Note: the PDK is modified. The flow below ran on ASAP7 with modified .lib files, in which the cells' delays, pin capacitances and power were randomly rescaled. The results are therefore not those of the original ASAP7. The other PDK files (.lef, .gds, wire RC) are unchanged.

==> src/rtl/adc_capture_pkg.sv <==
`default_nettype none
// ============================================================================
//  Module      : adc_capture_pkg
//  Description : Shared definitions for the ADC capture packer: capture state
//                encoding, lane-count helpers and the positions of the two
//                status bits carried at the top of every packed word.
//  Contents    : state_t       - IDLE / ARMED / CAPTURE / DONE
//                lanes_f       - samples per word, (WORD_WIDTH-2)/ADC_WIDTH
//                idx_width_f   - width of a lane index (at least one bit)
//                c_*           - status bit offsets measured down from the MSB
//  Revision    : 1.0  initial parametrised release
// ============================================================================
package adc_capture_pkg;

   typedef enum logic [1:0] {
      IDLE    = 2'd0,
      ARMED   = 2'd1,
      CAPTURE = 2'd2,
      DONE    = 2'd3
   } state_t;

   // Two status bits sit above the sample lanes.
   localparam int c_status_bits = 2;
   // Offsets from the word MSB: OR flag at WORD_WIDTH-1, trigger at WORD_WIDTH-2.
   localparam int c_or_ofs      = 0;
   localparam int c_trig_ofs    = 1;

   function automatic int lanes_f(input int word_width, input int adc_width);
      return (word_width - c_status_bits) / adc_width;
   endfunction

   function automatic int idx_width_f(input int lanes);
      return (lanes > 1) ? $clog2(lanes) : 1;
   endfunction

endpackage
`default_nettype wire

==> src/rtl/adc_capture_packer_if.sv <==
`default_nettype none
// ============================================================================
//  Module      : adc_capture_packer_if
//  Description : Word output bus of the capture packer towards the capture
//                FIFO write side (valid/ready handshake).
//  Signals     : word_o        packed word
//                word_valid_o  word_o holds a word
//                word_ready_i  downstream accepts (FIFO not full)
//  Modports    : master - packer side, slave - FIFO side
//  Revision    : 1.0  initial parametrised release
// ============================================================================
interface adc_capture_packer_if #(
   parameter int WORD_WIDTH = 32
);
   logic [WORD_WIDTH-1:0] word_o;
   logic                  word_valid_o;
   logic                  word_ready_i;

   modport master (
      output word_o,
      output word_valid_o,
      input  word_ready_i
   );

   modport slave (
      input  word_o,
      input  word_valid_o,
      output word_ready_i
   );
endinterface
`default_nettype wire

==> src/rtl/adc_word_outreg.sv <==
`default_nettype none
// ============================================================================
//  Module      : adc_word_outreg
//  Description : Single-entry valid/ready output register for packed words.
//                A load into a free (or simultaneously drained) register is
//                accepted; a load while the held word is stalled is dropped
//                and raises a sticky overflow flag.
//  Ports       : clk         clock
//                reset_i     synchronous active-low reset
//                load_i      a completed word is presented on word_i
//                word_i      completed word
//                clr_ovf_i   clear the sticky overflow flag
//                ready_i     downstream accepts the held word
//                word_o      held word
//                valid_o     word_o is valid
//                overflow_o  sticky: a completed word was dropped
//                drop_o      this cycle's load is being dropped
//  Revision    : 1.0  initial parametrised release
// ============================================================================
module adc_word_outreg #(
   parameter int WORD_WIDTH = 32
) (
   input  wire logic                  clk,
   input  wire logic                  reset_i,
   input  wire logic                  load_i,
   input  wire logic [WORD_WIDTH-1:0] word_i,
   input  wire logic                  clr_ovf_i,
   input  wire logic                  ready_i,
   output logic      [WORD_WIDTH-1:0] word_o,
   output logic                       valid_o,
   output logic                       overflow_o,
   output logic                       drop_o
);

   logic [WORD_WIDTH-1:0] word_q, word_d;
   logic                  valid_q, valid_d;
   logic                  ovf_q, ovf_d;

   // Only a stalled held word blocks a load; a word being accepted this
   // cycle frees the register for the incoming one.
   assign drop_o = load_i & valid_q & ~ready_i;

   always_comb begin
      word_d  = word_q;
      valid_d = valid_q;
      ovf_d   = ovf_q;
      if (valid_q && ready_i) begin
         valid_d = 1'b0;
      end
      if (load_i && !drop_o) begin
         word_d  = word_i;
         valid_d = 1'b1;
      end
      if (clr_ovf_i) begin
         ovf_d = 1'b0;
      end else if (drop_o) begin
         ovf_d = 1'b1;
      end
   end

   always_ff @(posedge clk) begin
      if (!reset_i) begin
         word_q  <= '0;
         valid_q <= 1'b0;
         ovf_q   <= 1'b0;
      end else begin
         word_q  <= word_d;
         valid_q <= valid_d;
         ovf_q   <= ovf_d;
      end
   end

   assign word_o     = word_q;
   assign valid_o    = valid_q;
   assign overflow_o = ovf_q;

endmodule
`default_nettype wire

==> src/rtl/adc_capture_packer.sv <==
`default_nettype none
// ============================================================================
//  Module      : adc_capture_packer
//  Description : ADC capture front end. Waits for a trigger once armed, keeps
//                (optionally decimated) samples, packs them LANES per word
//                with an over-range OR and trigger status bit, and hands
//                words to the capture FIFO over a valid/ready bus.
//  Ports       : adc_sampleclk     sole clock, rising edge
//                reset_i           synchronous active-low reset
//                adc_datain        sample data
//                adc_or            ADC over-range flag
//                adc_trig_status   trigger level
//                adc_capture_go    high arms/runs a capture, low aborts
//                max_samples_i     kept samples per capture
//                decimate_i        keep 1 of every decimate_i+1 samples
//                word_if           word bus (master): word_o, word_valid_o,
//                                  word_ready_i
//                adc_capture_stop  capture finished
//                overflow_o        sticky: a completed word was dropped
//                sample_count_o    kept samples in the current capture
//  Config      : ADC_PACKER_DECIMATE_EN - when defined, decimate_i is honoured
//                and the decimation counter is built; otherwise every capture
//                cycle's sample is kept.
//  Revision    : 1.0  initial parametrised release
// ============================================================================
module adc_capture_packer
   import adc_capture_pkg::*;
#(
   parameter int ADC_WIDTH  = 10,
   parameter int WORD_WIDTH = 32,
   parameter int CNT_WIDTH  = 32
) (
   input  wire logic                 adc_sampleclk,
   input  wire logic                 reset_i,
   input  wire logic [ADC_WIDTH-1:0] adc_datain,
   input  wire logic                 adc_or,
   input  wire logic                 adc_trig_status,
   input  wire logic                 adc_capture_go,
   input  wire logic [CNT_WIDTH-1:0] max_samples_i,
   input  wire logic [15:0]          decimate_i,
   adc_capture_packer_if.master      word_if,
   output logic                      adc_capture_stop,
   output logic                      overflow_o,
   output logic      [CNT_WIDTH-1:0] sample_count_o
);

   localparam int LANES  = lanes_f(WORD_WIDTH, ADC_WIDTH);
   localparam int IDX_W  = idx_width_f(LANES);
   localparam int PACK_W = LANES * ADC_WIDTH;

   generate
      if (WORD_WIDTH < ADC_WIDTH + c_status_bits) begin : g_width_check
         $error("adc_capture_packer: WORD_WIDTH must be >= ADC_WIDTH+2");
      end
   endgenerate

   state_t                state_q, state_d;
   logic [IDX_W-1:0]      lane_q, lane_d;
   logic [PACK_W-1:0]     acc_q, acc_d;
   logic                  or_q, or_d;
   logic [CNT_WIDTH-1:0]  count_q, count_d;
   logic                  stop_q, stop_d;

   logic                  keep_slot;
   logic                  keep;
   logic                  last_sample;
   logic                  lane_full;
   logic                  complete;
   logic                  drop;
   logic                  clr_ovf;
   logic [CNT_WIDTH-1:0]  count_inc;
   logic [PACK_W-1:0]     merged;
   logic [WORD_WIDTH-1:0] word_new;
   logic [WORD_WIDTH-1:0] out_word;
   logic                  out_valid;

   // ------------------------------------------------------------------------
   // Decimation slot: which capture cycles carry a kept sample.
   // ------------------------------------------------------------------------
`ifdef ADC_PACKER_DECIMATE_EN
   logic [15:0] dec_q, dec_d;

   // The trigger edge itself is slot 0, so the counter leaves ARMED already
   // advanced by one. '>=' guards against decimate_i shrinking mid-capture.
   always_comb begin
      dec_d = '0;
      if (adc_capture_go) begin
         if (state_q == ARMED && adc_trig_status) begin
            dec_d = (decimate_i == 16'd0) ? 16'd0 : 16'd1;
         end else if (state_q == CAPTURE) begin
            dec_d = (dec_q >= decimate_i) ? 16'd0 : dec_q + 16'd1;
         end
      end
   end

   always_ff @(posedge adc_sampleclk) begin
      if (!reset_i) begin
         dec_q <= '0;
      end else begin
         dec_q <= dec_d;
      end
   end

   assign keep_slot = (dec_q == 16'd0);
`else
   logic decimate_unused;
   assign decimate_unused = ^decimate_i;
   assign keep_slot       = 1'b1;
`endif

   // ------------------------------------------------------------------------
   // Sample keep / word completion
   // ------------------------------------------------------------------------
   always_comb begin
      keep = 1'b0;
      if (adc_capture_go) begin
         if (state_q == ARMED) begin
            keep = adc_trig_status && (max_samples_i != '0);
         end else if (state_q == CAPTURE) begin
            keep = keep_slot;
         end
      end
   end

   assign count_inc   = count_q + CNT_WIDTH'(1);
   assign last_sample = (count_inc >= max_samples_i);
   assign lane_full   = (lane_q == IDX_W'(LANES - 1));
   assign complete    = keep & (last_sample | lane_full);

   // Current sample dropped into its lane on top of the lanes already filled.
   always_comb begin
      merged = acc_q;
      for (int k = 0; k < LANES; k++) begin
         if (lane_q == IDX_W'(k)) begin
            merged[k*ADC_WIDTH +: ADC_WIDTH] = adc_datain;
         end
      end
   end

   always_comb begin
      word_new                             = '0;
      word_new[PACK_W-1:0]                 = merged;
      word_new[WORD_WIDTH-1-c_or_ofs]      = or_q | adc_or;
      word_new[WORD_WIDTH-1-c_trig_ofs]    = adc_trig_status;
   end

   // ------------------------------------------------------------------------
   // Capture state machine
   // ------------------------------------------------------------------------
   always_comb begin
      state_d = state_q;
      lane_d  = lane_q;
      acc_d   = acc_q;
      or_d    = or_q;
      count_d = count_q;
      stop_d  = stop_q;
      clr_ovf = 1'b0;

      case (state_q)
         IDLE: begin
            if (adc_capture_go) begin
               state_d = ARMED;
               count_d = '0;
               stop_d  = 1'b0;
               clr_ovf = 1'b1;
            end
         end
         ARMED: begin
            if (!adc_capture_go) begin
               state_d = IDLE;
            end else if (adc_trig_status) begin
               if (max_samples_i == '0) begin
                  state_d = DONE;
                  stop_d  = 1'b1;
               end else begin
                  state_d = CAPTURE;
               end
            end
         end
         CAPTURE: begin
            // Abort discards the partly filled word.
            if (!adc_capture_go) begin
               state_d = IDLE;
               lane_d  = '0;
               acc_d   = '0;
               or_d    = 1'b0;
            end
         end
         DONE: begin
            if (!adc_capture_go) begin
               state_d = IDLE;
            end
         end
         default: begin
            state_d = IDLE;
         end
      endcase

      if (keep) begin
         count_d = last_sample ? max_samples_i : count_inc;
         if (complete) begin
            lane_d = '0;
            acc_d  = '0;
            or_d   = 1'b0;
         end else begin
            lane_d = lane_q + IDX_W'(1);
            acc_d  = merged;
            or_d   = or_q | adc_or;
         end
         // A dropped word ends the capture just like reaching the count.
         if (last_sample || drop) begin
            state_d = DONE;
            stop_d  = 1'b1;
         end
      end
   end

   always_ff @(posedge adc_sampleclk) begin
      if (!reset_i) begin
         state_q <= IDLE;
         lane_q  <= '0;
         acc_q   <= '0;
         or_q    <= 1'b0;
         count_q <= '0;
         stop_q  <= 1'b0;
      end else begin
         state_q <= state_d;
         lane_q  <= lane_d;
         acc_q   <= acc_d;
         or_q    <= or_d;
         count_q <= count_d;
         stop_q  <= stop_d;
      end
   end

   // ------------------------------------------------------------------------
   // Output register
   // ------------------------------------------------------------------------
   adc_word_outreg #(
      .WORD_WIDTH (WORD_WIDTH)
   ) u_outreg (
      .clk        (adc_sampleclk),
      .reset_i    (reset_i),
      .load_i     (complete),
      .word_i     (word_new),
      .clr_ovf_i  (clr_ovf),
      .ready_i    (word_if.word_ready_i),
      .word_o     (out_word),
      .valid_o    (out_valid),
      .overflow_o (overflow_o),
      .drop_o     (drop)
   );

   assign word_if.word_o       = out_word;
   assign word_if.word_valid_o = out_valid;
   assign adc_capture_stop     = stop_q;
   assign sample_count_o       = count_q;

endmodule
`default_nettype wire

==> src/flat_wrapper.sv <==
// flat-port wrapper written by rule: the top's interface ports become plain ports
module adc_capture_packer_flat import adc_capture_pkg::*;
#(
   parameter int ADC_WIDTH  = 10,
   parameter int WORD_WIDTH = 32,
   parameter int CNT_WIDTH  = 32
)
  (adc_sampleclk, reset_i, adc_datain, adc_or, adc_trig_status, adc_capture_go, max_samples_i, decimate_i, adc_capture_stop, overflow_o, sample_count_o, word_if_word_o, word_if_word_valid_o, word_if_word_ready_i);
  adc_capture_packer_if #(.WORD_WIDTH(WORD_WIDTH)) word_if_i ();
  input  wire logic adc_sampleclk;
  input  wire logic reset_i;
  input  wire logic [ADC_WIDTH-1:0] adc_datain;
  input  wire logic adc_or;
  input  wire logic adc_trig_status;
  input  wire logic adc_capture_go;
  input  wire logic [CNT_WIDTH-1:0] max_samples_i;
  input  wire logic [15:0] decimate_i;
  output logic adc_capture_stop;
  output logic overflow_o;
  output logic      [CNT_WIDTH-1:0] sample_count_o;
  output wire logic [$bits(word_if_i.word_o)-1:0] word_if_word_o;
  output wire logic [$bits(word_if_i.word_valid_o)-1:0] word_if_word_valid_o;
  input wire logic [$bits(word_if_i.word_ready_i)-1:0] word_if_word_ready_i;
  assign word_if_word_o = word_if_i.word_o;
  assign word_if_word_valid_o = word_if_i.word_valid_o;
  assign word_if_i.word_ready_i = word_if_word_ready_i;
  adc_capture_packer #(.ADC_WIDTH(ADC_WIDTH), .WORD_WIDTH(WORD_WIDTH), .CNT_WIDTH(CNT_WIDTH)) u_core (.adc_sampleclk(adc_sampleclk), .reset_i(reset_i), .adc_datain(adc_datain), .adc_or(adc_or), .adc_trig_status(adc_trig_status), .adc_capture_go(adc_capture_go), .max_samples_i(max_samples_i), .decimate_i(decimate_i), .word_if(word_if_i), .adc_capture_stop(adc_capture_stop), .overflow_o(overflow_o), .sample_count_o(sample_count_o));
endmodule
==> config.mk <==
export PLATFORM = asap7
export DESIGN_NAME = adc_capture_packer_flat
export DESIGN_NICKNAME = d
export VERILOG_FILES = /design/src/rtl/adc_capture_pkg.sv /design/src/rtl/adc_capture_packer_if.sv /design/src/rtl/adc_word_outreg.sv /design/src/rtl/adc_capture_packer.sv /design/src/flat_wrapper.sv
export SDC_FILE = /design/constraint.sdc
export NUM_CORES = 1
export LEC_CHECK = 0
export BC_NLDM_LIB_FILES = /design/modified/asap7sc7p5t_AO_RVT_FF_nldm_211120.lib /design/modified/asap7sc7p5t_INVBUF_RVT_FF_nldm_220122.lib /design/modified/asap7sc7p5t_OA_RVT_FF_nldm_211120.lib /design/modified/asap7sc7p5t_SIMPLE_RVT_FF_nldm_211120.lib /design/modified/asap7sc7p5t_SEQ_RVT_FF_nldm_220123.lib
export BUFFER_PORTS_ARGS = -buffer_cell BUFx2_ASAP7_75t_R
export CAP_MARGIN = 25
export CORE_MARGIN = 1
export CORE_UTILIZATION = 51
export CORNER = BC
export DETAILED_ROUTE_END_ITERATION = 7
export PLACE_DENSITY = 0.74
export SYNTH_ARGS = -nofsm -noshare
export SYNTH_HDL_FRONTEND = slang
export SYNTH_SLANG_ARGS = --single-unit
==> constraint.sdc <==
# times in ps, capacitances in fF
create_clock -name adc_sampleclk -period 600 [get_ports adc_sampleclk]
set_clock_uncertainty 10 [all_clocks]
set_input_delay 120 -clock adc_sampleclk [delete_from_list [all_inputs] [get_ports adc_sampleclk]]
set_output_delay 120 -clock adc_sampleclk [all_outputs]
set_load 1 [all_outputs]
==> asap7_excerpts/config.mk <==
# Some lines of asap7/config.mk
# The design's config.mk overrides what is set with ?=.
export DONT_USE_CELLS          = *x1p*_ASAP7* *xp*_ASAP7*
export DONT_USE_CELLS          += SDF* ICG*
export PLACE_DENSITY ?= 0.60
export MIN_ROUTING_LAYER       ?= M2
export MIN_CLK_ROUTING_LAYER   ?= M4
export MAX_ROUTING_LAYER       ?= M7
==> asap7_excerpts/tech.lef <==
# Some lines of asap7/lef/asap7_tech_1x_201209.lef
LAYER M2
  TYPE ROUTING ;
  DIRECTION HORIZONTAL ;
  WIDTH 0.018 ;
  PITCH 0.045 0.036 ;
END M2
LAYER M3
  TYPE ROUTING ;
  DIRECTION VERTICAL ;
  PITCH 0.036 ;
  WIDTH 0.018 ;
END M3
LAYER M4
  TYPE ROUTING ;
  DIRECTION HORIZONTAL ;
  PITCH 0.048 ;
  WIDTH 0.024 ;
END M4
LAYER M5
  TYPE ROUTING ;
  DIRECTION VERTICAL ;
  PITCH 0.048 ;
  WIDTH 0.024 ;
END M5
LAYER M6
  TYPE ROUTING ;
  DIRECTION HORIZONTAL ;
  PITCH 0.064 ;
  WIDTH 0.032 ;
END M6
LAYER M7
  TYPE ROUTING ;
  DIRECTION VERTICAL ;
  PITCH 0.064 ;
  WIDTH 0.032 ;
  TYPE ROUTING ;
  DIRECTION VERTICAL ;
END M7
# Some lines of asap7/lef/asap7sc7p5t_28_R_1x_220121a.lef
SITE asap7sc7p5t
  CLASS CORE ;
  SIZE 0.054 BY 0.270 ;
END asap7sc7p5t
==> asap7_excerpts/setRC.tcl <==
# Some lines of asap7/setRC.tcl
# Resistance in kohm and capacitance in fF, per um of wire. Final timing uses extracted values instead.
set_layer_rc -layer M2 -resistance 4.62311E-02 -capacitance 1.84542E-01
set_layer_rc -layer M3 -resistance 3.63251E-02 -capacitance 1.53955E-01
set_layer_rc -layer M4 -resistance 2.03083E-02 -capacitance 1.89434E-01
set_layer_rc -layer M5 -resistance 1.93005E-02 -capacitance 1.71593E-01
set_layer_rc -layer M6 -resistance 1.18619E-02 -capacitance 1.76146E-01
set_layer_rc -layer M7 -resistance 1.25311E-02 -capacitance 1.47030E-01
set_wire_rc -signal -resistance 3.23151E-02 -capacitance 1.73323E-01
set_wire_rc -clock -resistance 5.13971E-02 -capacitance 1.44549E-01
==> asap7_excerpts/modified/cells.lib <==
/* modified .lib: these are not the original PDK's values */
/* An excerpt, not the whole library; the values are the modified ones that the flow read. It holds,
   for a selection of cell families, the type with the most instances after synthesis of the first
   run. It also covers part of the worst setup path after synthesis of the first run. Delay tables
   are given for some arcs of that path, cut to the rows and columns near its slews and loads. Of an
   arc's conditions, only those that set its delay on the path are kept. The other tables are
   samples, cut to their first index points. Units and nominal conditions, the same in each file,
   are given once. Other cells, attributes and tables are omitted. */
/* /design/modified/asap7sc7p5t_AO_RVT_FF_nldm_211120.lib (modified) */
library (asap7sc7p5t_AO_RVT_FF_nldm_211120) {
  delay_model : table_lookup;
  capacitive_load_unit (1,ff);
  leakage_power_unit : "1pW";
  time_unit : "1ps";
  voltage_unit : "1V";
  nom_voltage : 0.77;
  lu_table_template (delay_template_7x7_x1) {
    variable_1 : input_net_transition;
    variable_2 : total_output_net_capacitance;
  }
  power_lut_template (power_template_7x7_x1) {
    variable_1 : input_transition_time;
    variable_2 : total_output_net_capacitance;
  }
  cell (AO21x1_ASAP7_75t_R) {
    area : 0.08748;
    leakage_power () {
      value : 109.9;
    }
    pin (Y) {
      direction : output;
      function : "(A1 * A2) + (B)";
      max_capacitance : 46.08;
      internal_power () {
        related_pin : "B";
        when : "(!A1 * !A2)";
        rise_power (power_template_7x7_x1) {
          index_1 ("5, 10, 20");
          index_2 ("0.72, 1.44");
          values ( \
            "0.133282, 0.139553", \
            "0.126883, 0.132042", \
            "0.123136, 0.127813" \
          );
        }
      }
    }
    pin (A1) {
      direction : input;
      capacitance : 0.855611;
    }
    pin (A2) {
      direction : input;
      capacitance : 0.875159;
    }
    pin (B) {
      direction : input;
      capacitance : 0.875559;
    }
  }
  cell (AOI221x1_ASAP7_75t_R) {
    area : 0.20412;
    pin (Y) {
      direction : output;
      function : "(!A1 * !B1 * !C) + (!A1 * !B2 * !C) + (!A2 * !B1 * !C) + (!A2 * !B2 * !C)";
      max_capacitance : 46.08;
      timing () {
        related_pin : "B1";
        timing_sense : negative_unate;
        timing_type : combinational;
        when : "(A1 * !A2 * B2 * !C)";
        cell_fall (delay_template_7x7_x1) {
          index_1 ("20, 40");
          index_2 ("5.76, 11.52, 23.04");
          values ( \
            "35.0659, 58.0405, 103.919", \
            "41.1277, 64.1905, 109.89" \
          );
        }
      }
    }
    pin (A1) {
      direction : input;
      capacitance : 1.34641;
    }
    pin (A2) {
      direction : input;
      capacitance : 1.283;
    }
    pin (B1) {
      direction : input;
      capacitance : 1.34972;
    }
    pin (B2) {
      direction : input;
      capacitance : 1.29333;
    }
    pin (C) {
      direction : input;
      capacitance : 1.31561;
    }
  }
}
/* /design/modified/asap7sc7p5t_INVBUF_RVT_FF_nldm_220122.lib (modified) */
library (asap7sc7p5t_INVBUF_RVT_FF_nldm_211120) {
  lu_table_template (delay_template_7x7_x1) {
    variable_1 : input_net_transition;
    variable_2 : total_output_net_capacitance;
  }
  power_lut_template (power_template_7x7_x1) {
    variable_1 : input_transition_time;
    variable_2 : total_output_net_capacitance;
  }
  cell (BUFx2_ASAP7_75t_R) {
    area : 0.0729;
    leakage_power () {
      value : 136.556;
    }
    pin (Y) {
      direction : output;
      function : "A";
      max_capacitance : 92.16;
    }
    pin (A) {
      direction : input;
      capacitance : 0.617435;
    }
  }
  cell (BUFx6f_ASAP7_75t_R) {
    area : 0.1458;
    pin (Y) {
      direction : output;
      function : "A";
      max_capacitance : 184.32;
      timing () {
        related_pin : "A";
        timing_sense : positive_unate;
        timing_type : combinational;
        cell_fall (delay_template_7x7_x1) {
          index_1 ("10, 20, 40, 80, 160");
          index_2 ("5.76, 11.52");
          values ( \
            "20.2285, 23.9558", \
            "24.4143, 28.0733", \
            "30.4965, 34.3251", \
            "39.06, 43.1775", \
            "51.0605, 55.4963" \
          );
        }
      }
    }
    pin (A) {
      direction : input;
      capacitance : 1.42648;
    }
  }
  cell (INVx1_ASAP7_75t_R) {
    area : 0.04374;
    leakage_power () {
      value : 51.5336;
    }
    pin (Y) {
      direction : output;
      function : "!A";
      max_capacitance : 46.08;
      timing () {
        related_pin : "A";
        timing_sense : negative_unate;
        timing_type : combinational;
        cell_rise (delay_template_7x7_x1) {
          index_1 ("5, 10, 20");
          index_2 ("0.72, 1.44, 2.88");
          values ( \
            "4.32437, 5.96865, 9.18842", \
            "5.55498, 7.36882, 10.5741", \
            "7.29653, 9.70586, 13.5024" \
          );
        }
      }
      internal_power () {
        related_pin : "A";
        rise_power (power_template_7x7_x1) {
          index_1 ("5, 10, 20");
          index_2 ("0.72, 1.44");
          values ( \
            "0.131136, 0.135058", \
            "0.126261, 0.128622", \
            "0.127964, 0.128886" \
          );
        }
      }
    }
    pin (A) {
      direction : input;
      capacitance : 0.881994;
    }
  }
}
/* /design/modified/asap7sc7p5t_OA_RVT_FF_nldm_211120.lib (modified) */
library (asap7sc7p5t_OA_RVT_FF_nldm_211120) {
  lu_table_template (delay_template_7x7_x1) {
    variable_1 : input_net_transition;
    variable_2 : total_output_net_capacitance;
  }
  cell (OA211x2_ASAP7_75t_R) {
    area : 0.11664;
    leakage_power () {
      value : 298.846;
    }
    pin (Y) {
      direction : output;
      function : "(A1 * B * C) + (A2 * B * C)";
      max_capacitance : 92.16;
      timing () {
        related_pin : "B";
        timing_sense : positive_unate;
        timing_type : combinational;
        when : "(A1 * A2 * C)";
        cell_fall (delay_template_7x7_x1) {
          index_1 ("5, 10");
          index_2 ("1.44, 2.88");
          values ( \
            "24.0366, 26.7428", \
            "25.5252, 28.2283" \
          );
        }
      }
    }
    pin (A1) {
      direction : input;
      capacitance : 0.562813;
    }
    pin (A2) {
      direction : input;
      capacitance : 0.593236;
    }
    pin (B) {
      direction : input;
      capacitance : 0.454498;
    }
    pin (C) {
      direction : input;
      capacitance : 0.465151;
    }
  }
}
/* /design/modified/asap7sc7p5t_SIMPLE_RVT_FF_nldm_211120.lib (modified) */
library (asap7sc7p5t_SIMPLE_RVT_FF_nldm_250407) {
  lu_table_template (delay_template_7x7) {
    variable_1 : input_net_transition;
    variable_2 : total_output_net_capacitance;
  }
  cell (AND3x1_ASAP7_75t_R) {
    area : 0.08748;
    cell_leakage_power : 80.6029;
    leakage_power () {
      value : 80.6029;
    }
    pin (Y) {
      direction : output;
      function : "(A * B * C)";
      max_capacitance : 46.08;
    }
    pin (A) {
      direction : input;
      capacitance : 0.731721;
    }
    pin (B) {
      direction : input;
      capacitance : 0.685941;
    }
    pin (C) {
      direction : input;
      capacitance : 0.722867;
    }
  }
  cell (AND5x1_ASAP7_75t_R) {
    area : 0.11664;
    pin (Y) {
      direction : output;
      function : "(A * B * C * D * E)";
      max_capacitance : 368.64;
      timing () {
        related_pin : "C";
        timing_sense : positive_unate;
        timing_type : combinational;
        cell_rise (delay_template_7x7) {
          index_1 ("5, 10");
          index_2 ("5.76, 11.52, 23.04");
          values ( \
            "34.8759, 48.083, 73.3719", \
            "35.5897, 48.8038, 74.0945" \
          );
        }
      }
    }
    pin (A) {
      direction : input;
      capacitance : 0.633675;
    }
    pin (B) {
      direction : input;
      capacitance : 0.583564;
    }
    pin (C) {
      direction : input;
      capacitance : 0.581981;
    }
    pin (D) {
      direction : input;
      capacitance : 0.58162;
    }
    pin (E) {
      direction : input;
      capacitance : 0.627654;
    }
  }
  cell (MAJx2_ASAP7_75t_R) {
    area : 0.13122;
    cell_leakage_power : 170.774;
    leakage_power () {
      value : 170.774;
    }
    pin (Y) {
      direction : output;
      function : "(A * B) + (A * C) + (B * C)";
      max_capacitance : 92.16;
      timing () {
        related_pin : "A";
        timing_sense : positive_unate;
        timing_type : combinational;
        cell_rise (delay_template_7x7) {
          index_1 ("5, 10, 20");
          index_2 ("1.44, 2.88, 5.76");
          values ( \
            "15.2387, 17.5963, 21.6295", \
            "16.5631, 18.9171, 22.9405", \
            "19.183, 21.53, 25.544" \
          );
        }
      }
    }
    pin (A) {
      direction : input;
      capacitance : 0.745901;
    }
    pin (B) {
      direction : input;
      capacitance : 1.41329;
    }
    pin (C) {
      direction : input;
      capacitance : 1.21708;
    }
  }
  cell (NAND2x1_ASAP7_75t_R) {
    area : 0.08748;
    cell_leakage_power : 200.813;
    leakage_power () {
      value : 200.813;
    }
    pin (Y) {
      direction : output;
      function : "(!A) + (!B)";
      max_capacitance : 46.08;
      timing () {
        related_pin : "A";
        timing_sense : negative_unate;
        timing_type : combinational;
        cell_rise (delay_template_7x7) {
          index_1 ("5, 10, 20");
          index_2 ("0.72, 1.44");
          values ( \
            "10.3141, 12.9771", \
            "12.494, 15.1729", \
            "16.3514, 19.5389" \
          );
        }
      }
    }
    pin (A) {
      direction : input;
      capacitance : 1.28399;
    }
    pin (B) {
      direction : input;
      capacitance : 1.28585;
    }
  }
  cell (NOR2x1_ASAP7_75t_R) {
    area : 0.08748;
    cell_leakage_power : 73.8554;
    leakage_power () {
      value : 73.8554;
    }
    pin (Y) {
      direction : output;
      function : "(!A * !B)";
      max_capacitance : 46.08;
      timing () {
        related_pin : "A";
        timing_sense : negative_unate;
        timing_type : combinational;
        cell_rise (delay_template_7x7) {
          index_1 ("5, 10");
          index_2 ("0.72, 1.44, 2.88");
          values ( \
            "7.2763, 9.30214, 13.2644", \
            "8.58328, 10.6738, 14.6559" \
          );
        }
      }
    }
    pin (A) {
      direction : input;
      capacitance : 1.65595;
    }
    pin (B) {
      direction : input;
      capacitance : 1.67837;
    }
  }
  cell (OR3x1_ASAP7_75t_R) {
    area : 0.08748;
    cell_leakage_power : 190.754;
    leakage_power () {
      value : 190.754;
    }
    pin (Y) {
      direction : output;
      function : "(A) + (B) + (C)";
      max_capacitance : 46.08;
      timing () {
        related_pin : "B";
        timing_sense : positive_unate;
        timing_type : combinational;
        cell_fall (delay_template_7x7) {
          index_1 ("5, 10, 20, 40");
          index_2 ("1.44, 2.88");
          values ( \
            "19.3854, 23.1753", \
            "20.321, 24.1063", \
            "22.2771, 26.0705", \
            "25.4783, 29.3959" \
          );
        }
      }
    }
    pin (A) {
      direction : input;
      capacitance : 0.679843;
    }
    pin (B) {
      direction : input;
      capacitance : 0.637714;
    }
    pin (C) {
      direction : input;
      capacitance : 0.672119;
    }
  }
  cell (XNOR2x2_ASAP7_75t_R) {
    area : 0.16038;
    cell_leakage_power : 288.663;
    leakage_power () {
      value : 288.663;
    }
    pin (Y) {
      direction : output;
      function : "(A * B) + (!A * !B)";
      max_capacitance : 92.16;
      timing () {
        related_pin : "B";
        timing_sense : non_unate;
        timing_type : combinational;
        cell_rise (delay_template_7x7) {
          index_1 ("10, 20");
          index_2 ("1.44, 2.88, 5.76, 11.52");
          values ( \
            "20.6606, 22.8134, 26.6769, 34.0293", \
            "23.1632, 25.3146, 29.1811, 36.5344" \
          );
        }
      }
    }
    pin (A) {
      direction : input;
      capacitance : 1.51514;
    }
    pin (B) {
      direction : input;
      capacitance : 1.42008;
    }
  }
}
/* /design/modified/asap7sc7p5t_SEQ_RVT_FF_nldm_220123.lib (modified) */
library (asap7sc7p5t_SEQ_RVT_FF_nldm_220123) {
  lu_table_template (delay_template_7x7) {
    variable_1 : input_net_transition;
    variable_2 : total_output_net_capacitance;
  }
  power_lut_template (passive_power_template_7x1) {
    variable_1 : input_transition_time;
  }
  cell (DFFHQNx1_ASAP7_75t_R) {
    area : 0.2916;
    leakage_power () {
      value : 339.071;
    }
    pin (QN) {
      direction : output;
      function : "IQN";
      max_capacitance : 46.08;
      timing () {
        related_pin : "CLK";
        timing_sense : non_unate;
        timing_type : rising_edge;
        cell_fall (delay_template_7x7) {
          index_1 ("5, 10, 20");
          index_2 ("0.72, 1.44, 2.88");
          values ( \
            "39.3096, 43.6626, 50.7099", \
            "41.1701, 45.5269, 52.5759", \
            "44.4824, 48.8404, 55.882" \
          );
        }
      }
    }
    pin (CLK) {
      direction : input;
      capacitance : 0.600311;
      internal_power () {
        when : "(!D * !QN)";
        fall_power (passive_power_template_7x1) {
          index_1 ("5, 10");
          values ( \
            "0.963518, 0.955741" \
          );
        }
      }
    }
    pin (D) {
      direction : input;
      capacitance : 0.714552;
    }
    ff (IQN,IQNN) {
      clocked_on : "CLK";
      next_state : "!D";
    }
  }
}
The following results are with the modified .lib, not the original.
# Yosys cells after proc, flatten, opt, wreduce, memory -nomap -nowiden
# Index checks and enable logic that the tools add are counted.
[totals] in_bits=64 output_inout_bits=67 reg_bits=102 elab_cells=83
[op_classes] addsub=2 n_eq_ne=6 mux=41 order_cmp=1 bitwise=7 n_reduce_logical=17
[op_table] cell="two-way mux 32 bit" count=4
[op_table] cell="two-way mux 30 bit" count=4
[op_table] cell="adder 32 x 1 -> 32 bit (second input constant)" count=1
[op_table] cell=">= comparator 32 bit" count=1
[op_table] cell="logical NOT 32 bit" count=1
[op_table] cell="nonzero test 32 bit" count=1
[op_table] cell="two-way mux 10 bit" count=3
[op_table] cell="two-way mux 2 bit" count=10
[op_table] cell="two-way mux 1 bit" count=18
[op_table] cell="nonzero test 2 bit" count=4
[op_table] cell="equality test 2 bit (second input constant)" count=3
[op_table] cell="one-hot mux 2 bit (3 select lines)" count=1
[op_table] cell="equality test 2 x 1 -> 1 bit (second input constant)" count=2
[op_table] cell="logical NOT 2 bit" count=2
[op_table] cell="AND reduction 2 bit" count=2
[op_table] cell="OR reduction 2 bit" count=2
[op_table] cell="AND 1 bit" count=3
[op_table] cell="logical AND 1 bit" count=3
[op_table] cell="adder 2 x 1 -> 2 bit (second input constant)" count=1
[op_table] cell="inequality test 2 x 1 -> 1 bit (second input constant)" count=1
[op_table] cell="inverter 1 bit" count=2
[op_table] cell="bitwise OR 1 bit" count=2
[op_table] cell="one-hot mux 1 bit (2 select lines)" count=1
[op_table] cell="logical NOT 1 bit" count=1
[op_table] cell="logical OR 1 bit" count=1

# Logic depth before layout (Yosys ltp)
# Gate-level depths: netlist of the first run.
[logic_depth] depth_word=10 ltp_mapped=15 depth_no_buf=10

# Hierarchy
# Synthesis of the first run repeated with hierarchy kept, for this count alone.
[hier_totals] cells_unflattened=895 area_unflattened_um2=103.591
[by_module_without_submodules] mod="adc_capture_packer" area_each_um2=84.141 seq_area_each_um2=19.829 instances=1 cells_per_inst=747
[by_module_without_submodules] mod="adc_word_outreg" area_each_um2=19.450 seq_area_each_um2=9.914 instances=1 cells_per_inst=148

# Worst setup path after synthesis of the first run
# OpenSTA, ideal clock, no wires.
[synth_path] path_kind="reg-to-reg" startpoint="register u_core.count_q[7], in the netlist u_core.sample_count_o[7]" endpoint="register u_core.u_outreg.word_q[10], in the netlist u_core.u_outreg.word_o[10]" t_arrival_ps=431.9 t_required_ps=578.0 path_slack_ps=146.2 path_buffers=4 path_stages_with_launch=15 setup_time_ps=12.0 period_less_slack_ps=453.8 cell_sequence="DFFHQNx1 > BUFx4f > OR5x1 > BUFx6f > OR3x1 > BUFx6f > OR3x1 > XNOR2x2 > XNOR2x2 > AND5x1 > AO221x1 > AOI221x1 > BUFx6f > AO21x1 > OA211x2"
[synth_between] elab_chain_len=8
[synth_rtl] element="from (decl)" line_no="adc_capture_packer.sv:61" text="logic [CNT_WIDTH-1:0] count_q, count_d;"
[synth_rtl] element="from (signal assigned)" line_no="adc_capture_packer.sv:231" text="count_q <= count_d;"
[synth_rtl] element="adder 32 x 1 -> 32 bit (*)" line_no="adc_capture_packer.sv:125" text="assign count_inc = count_q + CNT_WIDTH'(1);"
[synth_rtl] element=">= comparator 32 bit (*)" line_no="adc_capture_packer.sv:126" text="assign last_sample = (count_inc >= max_samples_i);"
[synth_rtl] element="bitwise OR 1 bit (*)" line_no="adc_capture_packer.sv:128" text="assign complete = keep & (last_sample | lane_full);"
[synth_rtl] element="AND 1 bit (*)" line_no="adc_capture_packer.sv:128"
[synth_rtl] element="AND 1 bit (2 in a row)" line_no="adc_word_outreg.sv:41" text="assign drop_o = load_i & valid_q & ~ready_i;"
[synth_rtl] element="logical NOT 1 bit" line_no="adc_word_outreg.sv:50" text="if (load_i && !drop_o) begin"
[synth_rtl] element="logical AND 1 bit (*)" line_no="adc_word_outreg.sv:50"
[synth_rtl] element="to (signal assigned)" line_no="adc_word_outreg.sv:67" text="word_q <= word_d;"
[synth_rtl] element="to (decl)" line_no="adc_word_outreg.sv:35" text="logic [WORD_WIDTH-1:0] word_q, word_d;"
# Every way passes the cells marked *; elsewhere a longest branch is shown, timed or not.
# A chain may end at the register's enable or synchronous reset.

# Final worst setup path of the first run
[layout_path] startpoint="register u_core.count_q[0], in the netlist u_core.sample_count_o[0]" endpoint="register u_core.count_q[5], in the netlist u_core.sample_count_o[5]"
[layout_between] elab_chain_len=4
[layout_rtl] element="adder 32 x 1 -> 32 bit (*)" line_no="adc_capture_packer.sv:125"
[layout_rtl] element=">= comparator 32 bit" line_no="adc_capture_packer.sv:126"
[layout_rtl] element="two-way mux 32 bit (*)" line_no="adc_capture_packer.sv:200" text="count_d = last_sample ? max_samples_i : count_inc;"
[layout_rtl] element="two-way mux 32 bit (*)" line_no="adc_capture_packer.sv:199" text="if (keep) begin"
# Marked as above.

# Use of the excerpt's cells after synthesis of the first run
[synth_cell_usage] lib_cell="INVx1" count=127 area_um2=5.555
[synth_cell_usage] lib_cell="DFFHQNx1" count=102 area_um2=29.743
[synth_cell_usage] lib_cell="AO21x1" count=87 area_um2=7.611
[synth_cell_usage] lib_cell="BUFx2" count=64 area_um2=4.666
[synth_cell_usage] lib_cell="OR3x1" count=56 area_um2=4.899
[synth_cell_usage] lib_cell="AND3x1" count=54 area_um2=4.724
[synth_cell_usage] lib_cell="NOR2x1" count=42 area_um2=3.674
[synth_cell_usage] lib_cell="OA211x2" count=40 area_um2=4.666
[synth_cell_usage] lib_cell="XNOR2x2" count=22 area_um2=3.528
[synth_cell_usage] lib_cell="NAND2x1" count=19 area_um2=1.662
[synth_cell_usage] lib_cell="AND5x1" count=12 area_um2=1.400
[synth_cell_usage] lib_cell="BUFx6f" count=6 area_um2=0.875
[synth_cell_usage] lib_cell="AOI221x1" count=3 area_um2=0.612
[synth_cell_usage] lib_cell="MAJx2" count=1 area_um2=0.131
[synth_cell_usage] lib_cell="other types (24)" count=274 area_um2=32.790
[synth_cell_usage] lib_cell="all cells" count=909 area_um2=106.536

# Worst setup path after synthesis of the first run, arc by arc
# OpenSTA, ideal clock, no wires.
[synth_launch] path_kind="reg-to-reg" launch_clk_at_ps=0.0
[synth_arcs] lib_cell="DFFHQNx1" pins="CLK->QN" edge_in_out="rise->fall" input_transition_ps=0.0 fanout=1 output_load_fF=1.17 arc_delay_ps=40.1
[synth_arcs] lib_cell="BUFx4f" pins="A->Y" edge_in_out="fall->fall" input_transition_ps=19.1 fanout=9 output_load_fF=7.75 arc_delay_ps=28.0
[synth_arcs] lib_cell="OR5x1" pins="C->Y" edge_in_out="fall->fall" input_transition_ps=17.8 fanout=1 output_load_fF=1.42 arc_delay_ps=31.3
[synth_arcs] lib_cell="BUFx6f" pins="A->Y" edge_in_out="fall->fall" input_transition_ps=13.7 fanout=10 output_load_fF=9.41 arc_delay_ps=24.1
[synth_arcs] lib_cell="OR3x1" pins="B->Y" edge_in_out="fall->fall" input_transition_ps=15.5 fanout=2 output_load_fF=2.10 arc_delay_ps=23.1
[synth_arcs] lib_cell="BUFx6f" pins="A->Y" edge_in_out="fall->fall" input_transition_ps=13.7 fanout=10 output_load_fF=7.72 arc_delay_ps=23.0
[synth_arcs] lib_cell="OR3x1" pins="B->Y" edge_in_out="fall->fall" input_transition_ps=13.6 fanout=2 output_load_fF=2.67 arc_delay_ps=24.3
[synth_arcs] lib_cell="XNOR2x2" pins="B->Y" edge_in_out="fall->rise" input_transition_ps=16.3 fanout=3 output_load_fF=3.39 arc_delay_ps=25.1
[synth_arcs] lib_cell="XNOR2x2" pins="B->Y" edge_in_out="rise->rise" input_transition_ps=14.0 fanout=3 output_load_fF=1.91 arc_delay_ps=22.4
[synth_arcs] lib_cell="AND5x1" pins="C->Y" edge_in_out="rise->rise" input_transition_ps=9.8 fanout=1 output_load_fF=0.67 arc_delay_ps=23.9
[synth_arcs] lib_cell="AO221x1" pins="A2->Y" edge_in_out="rise->rise" input_transition_ps=10.1 fanout=3 output_load_fF=3.64 arc_delay_ps=29.8
[synth_arcs] lib_cell="AOI221x1" pins="B1->Y" edge_in_out="rise->fall" input_transition_ps=26.2 fanout=10 output_load_fF=9.85 arc_delay_ps=53.3
[synth_arcs] lib_cell="BUFx6f" pins="A->Y" edge_in_out="fall->fall" input_transition_ps=98.7 fanout=10 output_load_fF=8.75 arc_delay_ps=44.0
[synth_arcs] lib_cell="AO21x1" pins="A2->Y" edge_in_out="fall->fall" input_transition_ps=18.6 fanout=1 output_load_fF=0.45 arc_delay_ps=16.3
[synth_arcs] lib_cell="OA211x2" pins="B->Y" edge_in_out="fall->fall" input_transition_ps=6.6 fanout=1 output_load_fF=0.71 arc_delay_ps=23.1
[synth_capture] t_arrival_ps=431.9 t_required_ps=578.0 path_slack_ps=146.2

The following results are with the modified .lib, not the original.
==> results_dict.tcl, run 1 <==
set metrics [dict create \
    die_x_um 16.45 \
    fin_crit_ps 519.5 \
    p_switching_uw 167.3 \
    fin_setup_tns_ps 0 \
    core_area_sq_um 206.3 \
    p_seq_share_pct 58.4 \
    hold_path.class "reg2reg" \
    ff2ff_path_depth 12 \
    grt_pass1_wl_mm 3.889 \
    synthTopCellsByCount "INVx1, DFFHQNx1, AO21x1" \
    m2_length_um 964 \
    insertion_delay_ps 75 \
    n_fill_cell 1196 \
    die_h_um 16.45 \
    ir_worst_vdd_mv 1.997 \
    ys_seq_area_share_pct 27.92 \
    drt_pass1_iterations 4 \
    comb_power_share_pct 10.8 \
    swShare_pct 28.77 \
    postLayoutCellArea_sq_um 115.7 \
    tightestPinTransition_ps 222.2 \
    root_buffer "BUFx4" \
    r2r_start "u_core.sample_count_o[0]$_SDFFE_PN0P_" \
    routabilityCongestion 0.5748 \
    cpMaxStageDelayCell "DFFHQNx1" \
    syn-num-nets 973 \
    cts_resized 0 \
    required_ps 652 \
    power_density_nw_per_um2 5027 \
    drt-total-wl_mm 2.488 \
    area_delta_synth_final_pct 8.567 \
    wl_per_cell_um 2.297 \
    ys_ff_latch 102 \
    hold_depth 2 \
    synthArstFlopShare_pct 0 \
    grt_overflow 0 \
    clock_sink_count 102 \
    multi_input_area_sq_um 64.82 \
    synthDistinctLibCells 38 \
    wl_m3_mm 1.139 \
    synth.most_common_cell "INVx1" \
    drc 0 \
    fin_cells 1083 \
    postRouteAntennaNets 0 \
    setup_viol_count_final 0 \
    row_count 53 \
    m4WireLength_um 300 \
    grt_max_degree 49 \
    hold_start "u_core.acc_q[20]$_SDFFE_PN0P_" \
    synth.area.top_cells "DFFHQNx1, AO21x1, AO32x1" \
    hold_path_end "u_core.acc_q[20]$_SDFFE_PN0P_" \
    regArea_sq_um 29.74 \
    p_clk_share_pct 30.8 \
    vias 8981 \
    drive_gt1_share_pct 31.73 \
    grtUsageTotal_pct 11.04 \
    crit_type "reg2reg" \
    power.leakage_uw 0.1491 \
    clockBufferDepth 2 \
    p_int_uw 414.0 \
    regToRegEndpoint "u_core.sample_count_o[5]$_SDFFE_PN0P_" \
    initial_core_util_pct 51.64 \
    ios 131 \
    cap_violations 0 \
    startpoint "u_core.sample_count_o[0]$_SDFFE_PN0P_" \
    ys.flop_type "DFFHQNx1" \
    portBuffers 114 \
    relSlewSlack_pct 30.57 \
    slowest_delay_ps 82 \
    cts_buffers 9 \
    netlist_area_sq_um 106.5 \
    setup_ws_ps 80.50 \
    crit_fanout 20 \
    synth_warnings 1 \
    post-cts-setup-buffers 0 \
    die-area_sq_um 270.7 \
    worstPathArrival_ps 572 \
    grt_pass1_vias 7972 \
    cts_tree "built" \
    crit_chain "OR5x1, OR3x1, OR4x1, XNOR2x2, XNOR2x2, AND4x1, AO211x2, BUFx3, AO221x1, BUFx3, AO22x1, AO32x1" \
    startpoint_type "flop" \
    viasPerCell 8.293 \
    whs_ps 37.14 \
    status "finished, final reports clean" \
    critPathCaptureType "flop" \
    r2r_setup_slack_ps 80 \
    dp_cells 1067 \
    nets 1036 \
    synth.largest_area_cell "DFFHQNx1" \
    fin_crit_sh_pct 86.58 \
    drt-initial-drc-count 249 \
    rsz0062_at_grt "no" \
    htree_num_levels 3 \
    place_ws_ps 95.01 \
    slew_viol_final 0 \
    hold_viol 0 \
    syn-instance-count 909 \
    clk_pin_slew_ps 39 \
    avgSynthCellArea_sq_um 0.1172 \
    hold_buffers 0 \
    fmax_mhz 1925 \
    placed_area_sq_um 113.5 \
    netlist.area_leader.share_pct 27.92 \
    hpwl_mm 1.777 \
    antenna_cells 0 \
]
logic make-up after synthesis:
kind of cell / Yosys count / synth area share, %
buffers and inverters: 207 / 11.29
AND/OR/NAND/NOR: 295 / 26.22
XOR/XNOR: 26 / 3.914
AO/OA/AOI/OAI: 278 / 30.53
adder cells (fa/ha/maj): 1 / 0.1232
flip-flops: 102 / 27.92
per-layer routing:
| metal | global-route usage [%] | vias up | share of wire [%] |
|---|---|---|---|
| M6 | 0 | 0 | 0 |
| M2 | 28.19 | 4809 | 39 |
| M4 | 2.237 | 95 | 12 |
| M7 | 0 | - | 0 |
| M1 | - | 3427 | - |
| M3 | 20.52 | 650 | 46 |
| M5 | 3.082 | 0 | 3.4 |
final cells by class:
class	instances	area share, %
clock buffers	9	0.7942
clock inverters	7	1.109
inverters	127	4.803
multi-input cells	600	56.04
flip-flops and latches	102	25.72
well taps	106	2.672
repair buffers	132	8.862
power groups by stage:
| stage | combinational (uW) | clock (uW) | sequential [uW] |
|---|---|---|---|
| floorplan | 45.8 | 0 | 351 |
| global placement | 61.4 | 0 | 352 |
| detailed placement | 62.6 | 0 | 352 |
| CTS | 62.6 | 180 | 339 |
| global route | 65.4 | 186 | 340 |
| finish | 63.0 | 179 | 339 |
critical path: cells and delay by family, from the launching register on:
kind / cells / cell delay, ps
xor+xnor: 2 / 46
compound gates: 4 / 100
flops: 1 / 82
buf+inv: 2 / 76
simple gates: 4 / 176
through the flow:
| stage | util, % | total power, uW |
|---|---|---|
| 5_1_grt | 56.06 | 591.5 |
| 3_3_place_gp | 54.84 | 413.6 |
| 2_1_floorplan | - | 397.2 |
| 4_1_cts | 56.06 | 582.3 |
| 6_report | 56.06 | 581.5 |
| 3_5_place_dp | 54.99 | 414.8 |
cells in the final DEF (no fill, tap or decap), drive strengths merged:
| cell type | Yosys | final |
|---|---|---|
| BUF | 80 | 141 |
| INV | 127 | 132 |
| DFFHQN | 102 | 102 |
| AO21 | 87 | 87 |
| AO32 | 60 | 60 |
| OR3 | 56 | 56 |
| AND3 | 54 | 54 |
| NOR2 | 42 | 42 |
| OA211 | 40 | 40 |
| OA21 | 27 | 27 |
| AND2 | 25 | 25 |
| AND4 | 24 | 24 |
| XNOR2 | 22 | 22 |
| OR2 | 21 | 21 |
| OR4 | 19 | 19 |
| NAND2 | 19 | 19 |
| OR5 | 12 | 12 |
| OAI21 | 12 | 12 |
| AND5 | 12 | 12 |
| AO22 | 11 | 11 |
| OA31 | 11 | 11 |
| NOR3 | 7 | 7 |
| AO221 | 7 | 7 |
| AO211 | 5 | 5 |
| AOI21 | 4 | 4 |
| XOR2 | 4 | 4 |
| NAND3 | 4 | 4 |
| AOI211 | 4 | 4 |
| AOI221 | 3 | 3 |
| OA22 | 2 | 2 |
| OA221 | 2 | 2 |
| CKINVDC | 0 | 2 |
| OAI22 | 1 | 1 |
| MAJ | 1 | 1 |
| AO31 | 1 | 1 |
| AOI22 | 1 | 1 |
registers in the layout, indices dropped and copies added (netlist names):
register                    flops
u_core.lane_q                   2
u_core.or_q                     1
u_core.sample_count_o          32
u_core.u_outreg.valid_o         1
u_core.u_outreg.word_o         32
u_core.u_outreg.overflow_o      1
u_core.acc_q                   30
u_core.adc_capture_stop         1
u_core.state_q                  2
worst max path at each step:
| stage | to | slack, ps |
|---|---|---|
| floorplan | u_core.u_outreg.word_o[10]$_SDFFE_PN0P_ | 146 |
| global placement | u_core.u_outreg.word_o[2]$_SDFFE_PN0P_ | 94 |
| detailed placement | u_core.sample_count_o[5]$_SDFFE_PN0P_ | 95 |
| CTS | u_core.sample_count_o[5]$_SDFFE_PN0P_ | 90 |
| global route | u_core.u_outreg.word_o[31]$_SDFFE_PN0P_ | 69 |
| finish | u_core.sample_count_o[5]$_SDFFE_PN0P_ | 80 |
Note: power is estimated with default switching activity, not from simulation.
==> run 2: changes to the inputs <==
--- a/config.mk
+++ b/config.mk
@@ -8,11 +8,13 @@
 export BC_NLDM_LIB_FILES = /design/modified/asap7sc7p5t_AO_RVT_FF_nldm_211120.lib /design/modified/asap7sc7p5t_INVBUF_RVT_FF_nldm_220122.lib /design/modified/asap7sc7p5t_OA_RVT_FF_nldm_211120.lib /design/modified/asap7sc7p5t_SIMPLE_RVT_FF_nldm_211120.lib /design/modified/asap7sc7p5t_SEQ_RVT_FF_nldm_220123.lib
 export BUFFER_PORTS_ARGS = -buffer_cell BUFx2_ASAP7_75t_R
 export CAP_MARGIN = 25
+export CELL_PAD_IN_SITES_DETAIL_PLACEMENT = 0
+export CELL_PAD_IN_SITES_GLOBAL_PLACEMENT = 1
 export CORE_MARGIN = 1
-export CORE_UTILIZATION = 51
+export CORE_UTILIZATION = 45
 export CORNER = BC
 export DETAILED_ROUTE_END_ITERATION = 7
-export PLACE_DENSITY = 0.74
+export PLACE_DENSITY_LB_ADDON = 0.1
 export SYNTH_ARGS = -nofsm -noshare
 export SYNTH_HDL_FRONTEND = slang
 export SYNTH_SLANG_ARGS = --single-unit
The following results are with the modified .lib, not the original.
==> results_dict.tcl, run 2 (same netlist as run 1, synthesis figures left out) <==
set metrics [dict create \
    status "finished, final reports clean" \
    regArea_sq_um 29.74 \
    grt_max_degree 72 \
    die_h_um 17.39 \
    ir_worst_vdd_mv 1.378 \
    drt-total-wl_mm 2.672 \
    rsz0062_at_grt "no" \
    cts_resized 0 \
    hold_path_end "u_core.acc_q[28]$_SDFFE_PN0P_" \
    grt_pass1_wl_mm 4.133 \
    r2r_start "u_core.sample_count_o[2]$_SDFFE_PN0P_" \
    vias 8926 \
    die_x_um 17.39 \
    p_seq_share_pct 59.0 \
    wl_per_cell_um 2.458 \
    comb_power_share_pct 11.0 \
    multi_input_area_sq_um 64.82 \
    postRouteAntennaNets 0 \
    fin_crit_ps 543.8 \
    hold_buffers 0 \
    m2_length_mm 1.011 \
    p_clk_share_pct 30.0 \
    clockBufferDepth 2 \
    final_cell_mix "INVx1, BUFx2, DFFHQNx1" \
    ff2ff_path_depth 11 \
    drt_pass1_iterations 4 \
    crit_fanout 20 \
    row_count 56 \
    hpwl_mm 1.954 \
    hold_start "u_core.acc_q[28]$_SDFFE_PN0P_" \
    insertion_delay_ps 75 \
    m4WireLength_um 231 \
    drive_gt1_share_pct 31.59 \
    root_buffer "BUFx4" \
    die-area_sq_um 302.3 \
    final_common_cell "INVx1" \
    grt_overflow 0 \
    viasPerCell 8.212 \
    core_area_sq_um 231.9 \
    required_ps 651 \
    relSlewSlack_pct 31.13 \
    power.leakage_uw 0.1488 \
    p_int_uw 411.3 \
    hold_viol 0 \
    startpoint_type "flop" \
    htree_num_levels 3 \
    n_fill_cell 1339 \
    routabilityCongestion 0.5915 \
    finalPower_uw 574.4 \
    drc 0 \
    regToRegEndpoint "u_core.u_outreg.overflow_o$_SDFFE_PP0P_" \
    portBuffers 114 \
    fmax_mhz 1839 \
    hold_path.class "reg2reg" \
    area_delta_synth_final_pct 8.403 \
    worstPathArrival_ps 595 \
    fin_setup_tns_ps 0 \
    slowest_delay_ps 80 \
    r2r_setup_slack_ps 56 \
    wl_m3_mm 1.353 \
    grt_pass1_vias 8116 \
    grtUsageTotal_pct 10.49 \
    p_switching_uw 163.0 \
    cpMaxStageDelayCell "DFFHQNx1" \
    clk_pin_slew_ps 41 \
    fin_cells 1087 \
    tightestPinTransition_ps 220.4 \
    crit_type "reg2reg" \
    critPathCaptureType "flop" \
    power_density_nw_per_um2 4974 \
    clock_sink_count 102 \
    antenna_cells 0 \
    cts_buffers 9 \
    initial_core_util_pct 45.94 \
    cts_tree "built" \
    hold_depth 2 \
    ios 131 \
    nets 1034 \
    crit_chain "OR5x1, OR3x1, OR3x1, XNOR2x2, XNOR2x2, AND5x1, AO221x1, AOI221x1, BUFx6f, NAND2x1, AO32x1" \
    post-cts-setup-buffers 0 \
    swShare_pct 28.37 \
    slew_viol_final 0 \
    drt-initial-drc-count 357 \
    dp_cells 1071 \
    cap_violations 0 \
    fin_crit_sh_pct 90.63 \
    setup_viol_count_final 0 \
]
==> run 2: changes by cell type in the layout (fill, tap and decap cells not counted), sizes merged <==
cell  delta
BUF      -2
==> run 2: metrics by stage <==
stage                     setup slack, ps  instance area (sq um)  hold slack [ps]  util [%]
final                               56.25                  115.5            36.78     49.81
after global routing                42.81                  115.5            37.80     49.81
after CTS                           67.91                  115.5            36.86     49.81
after detailed placement            76.15                  113.4            34.75     48.91
after global placement              79.89                  113.4            34.62     48.91
after floorplan                     146.2                  106.5            33.82         -
==> run 2: layout make-up <==
cell class | count | share of cell area, %
flip-flops and latches | 102 | 25.75
clock buffers | 9 | 0.7954
well taps | 112 | 2.828
multi-input cells | 600 | 56.13
inverters | 127 | 4.810
repair buffers | 130 | 8.673
clock inverters | 7 | 1.010
==> run 2: critical path, delay by kind of cell (launching register included) <==
| kind | cells | cell delay (ps) |
|---|---|---|
| DFF | 1 | 80 |
| buffers and inverters | 1 | 47 |
| xor gates and xnor gates | 2 | 49 |
| AOI/OAI and AO/OA | 3 | 121 |
| and+or+nand+nor | 5 | 198 |
==> run 2: power by group through the flow <==
stage          Combinational, uW  Sequential, uW  Clock (uW)
2_1_floorplan               45.8             351           0
3_3_place_gp                62.2             352           0
3_5_place_dp                62.8             352           0
4_1_cts                     62.9             339         173
5_1_grt                     65.4             339         180
6_report                    63.1             339         172
==> run 2: how the worst max path moves through the flow <==
stage / endpoint / slack (ps) / depth (start not counted) / from
2_1_floorplan: u_core.u_outreg.word_o[10]$_SDFFE_PN0P_ / 146 / 14 / u_core.sample_count_o[7]$_SDFFE_PN0P_
3_3_place_gp: u_core.u_outreg.overflow_o$_SDFFE_PP0P_ / 80 / 11 / u_core.sample_count_o[2]$_SDFFE_PN0P_
3_5_place_dp: u_core.u_outreg.overflow_o$_SDFFE_PP0P_ / 76 / 11 / u_core.sample_count_o[2]$_SDFFE_PN0P_
4_1_cts: u_core.u_outreg.overflow_o$_SDFFE_PP0P_ / 68 / 11 / u_core.sample_count_o[2]$_SDFFE_PN0P_
5_1_grt: u_core.u_outreg.overflow_o$_SDFFE_PP0P_ / 43 / 11 / u_core.sample_count_o[2]$_SDFFE_PN0P_
6_report: u_core.u_outreg.overflow_o$_SDFFE_PP0P_ / 56 / 11 / u_core.sample_count_o[2]$_SDFFE_PN0P_
==> run 2: routing by layer <==
metal	vias up	part of all wire [%]	GRT usage, %
M5	0	2.8	2.497
M6	0	0	0
M2	4856	38	23.48
M4	77	8.6	1.920
M1	3423	-	-
M3	570	51	22.64
M7	-	0	0
==> run 3: changes to the inputs <==
--- a/config.mk
+++ b/config.mk
@@ -10,6 +10,7 @@
 export CAP_MARGIN = 25
 export CELL_PAD_IN_SITES_DETAIL_PLACEMENT = 0
 export CELL_PAD_IN_SITES_GLOBAL_PLACEMENT = 1
+export CORE_ASPECT_RATIO = 1.1
 export CORE_MARGIN = 1
 export CORE_UTILIZATION = 45
 export CORNER = BC
The following results are with the modified .lib, not the original.
==> results_dict.tcl, run 3 (same netlist as run 1, synthesis figures left out) <==
set metrics [dict create \
    post-cts-setup-buffers 0 \
    drc 0 \
    startpoint_type "flop" \
    status "finished, final reports clean" \
    p_switching_uw 159.7 \
    root_buffer "BUFx4" \
    nets 1036 \
    crit_type "reg2reg" \
    power.leakage_uw 0.1484 \
    required_ps 653 \
    cts_buffers 9 \
    clk_pin_slew_ps 39 \
    viasPerCell 8.015 \
    die-area_sq_um 302.3 \
    cts_resized 0 \
    clock_sink_count 102 \
    core_area_sq_um 233.1 \
    wl_per_cell_um 2.463 \
    grt_max_degree 71 \
    p_int_uw 410.0 \
    power_density_nw_per_um2 4934 \
    initial_core_util_pct 45.70 \
    routabilityCongestion 0.5625 \
    final_util_pct 49.54 \
    grt_overflow 0 \
    grtUsageTotal_pct 10.53 \
    ir_worst_vdd_mv 1.401 \
    slew_viol_final 0 \
    insertion_delay_ps 77 \
    drt_pass1_iterations 4 \
    final_cell_mix "INVx1, BUFx2, DFFHQNx1" \
    postRouteAntennaNets 0 \
    rsz0062_at_grt "no" \
    drive_gt1_share_pct 31.73 \
    dp_cells 1079 \
    cap_violations 0 \
    comb_power_share_pct 11.1 \
    hold_path.class "reg2reg" \
    die_h_um 18.14 \
    area_delta_synth_final_pct 8.403 \
    antenna_cells 0 \
    cp_common_cell "XNOR2x2" \
    grt_pass1_vias 7795 \
    fin_cells 1095 \
    fin_crit_sh_pct 88.36 \
    fin_crit_ps 530.1 \
    critPathCaptureType "flop" \
    p_clk_share_pct 29.4 \
    htree_num_levels 3 \
    crit_fanout 20 \
    hold_depth 2 \
    relSlewSlack_pct 29.00 \
    die_x_um 16.67 \
    place_ws_ps 78.35 \
    setup_ws_ps 69.86 \
    ff2ff_path_depth 11 \
    row_count 59 \
    whs_ps 36.47 \
    clockBufferDepth 2 \
    drt-total-wl_mm 2.697 \
    hold_buffers 0 \
    setup_viol_count_final 0 \
    crit_chain "OR5x1, OR3x1, OR4x1, XNOR2x2, XNOR2x2, AND4x1, AND3x1, AOI221x1, BUFx3, NAND2x1, AO32x1" \
    hpwl_mm 1.949 \
    drt-initial-drc-count 235 \
    fin_setup_tns_ps 0 \
    ios 131 \
    grt_pass1_wl_mm 4.071 \
    tightestPinTransition_ps 227.2 \
    vias 8776 \
    fmax_mhz 1886 \
    worstPathArrival_ps 583 \
    slowest_delay_ps 82 \
    p_seq_share_pct 59.5 \
    final_common_cell "INVx1" \
    portBuffers 114 \
    hold_viol 0 \
    cpMaxStageDelayCell "DFFHQNx1" \
    swShare_pct 28.02 \
    cts_tree "built" \
]
==> run 3: worst paths after layout <==
path	endpoint	slack (ps)	start
worst max-delay path	u_core.u_outreg.overflow_o$_SDFFE_PP0P_	70	u_core.sample_count_o[7]$_SDFFE_PN0P_
worst min register to register	u_core.acc_q[22]$_SDFFE_PN0P_	36	u_core.acc_q[22]$_SDFFE_PN0P_
worst min-delay path	u_core.acc_q[22]$_SDFFE_PN0P_	36	u_core.acc_q[22]$_SDFFE_PN0P_
worst max register to register	u_core.u_outreg.overflow_o$_SDFFE_PP0P_	70	u_core.sample_count_o[7]$_SDFFE_PN0P_
==> run 3: layer usage <==
layer / routed length (um) / global-route usage [%]
M2: 999 / 22.47
M3: 1413 / 23.49
M4: 215 / 2.600
M5: 68 / 2.117
M6: 0 / 0
M7: 0 / 0
==> run 3: power groups by stage <==
stage / combinational, uW / sequential, uW / clock [uW]
global route: 65.8 / 339 / 175
CTS: 63.3 / 339 / 168
floorplan: 45.8 / 351 / 0
global placement: 63.2 / 352 / 0
detailed placement: 63.2 / 352 / 0
finish: 63.3 / 339 / 168
==> run 3: layout make-up <==
type | count | area [sq um]
fillers | 1369 | 117.6
well taps | 118 | 3.441
repair buffers | 132 | 10.07
multi-input cells | 600 | 64.82
inverters | 127 | 5.555
clock inverters | 7 | 0.9331
clock buffers | 9 | 0.9185
flip-flops and latches | 102 | 29.74
==> run 3: critical path, delay by kind of cell (launching register included) <==
kind,cells,cell delay [ps]
simple gates,6,255
compound gates,2,64
xor+xnor,2,46
buf+inv,1,48
flops,1,82
==> run 3: per-stage QoR <==
step	total power [uW]	cell area (sq um)
6_report	569.9	115.5
3_3_place_gp	415.1	113.6
2_1_floorplan	397.2	106.5
3_5_place_dp	415.1	113.6
5_1_grt	580.4	115.5
4_1_cts	570.0	115.5
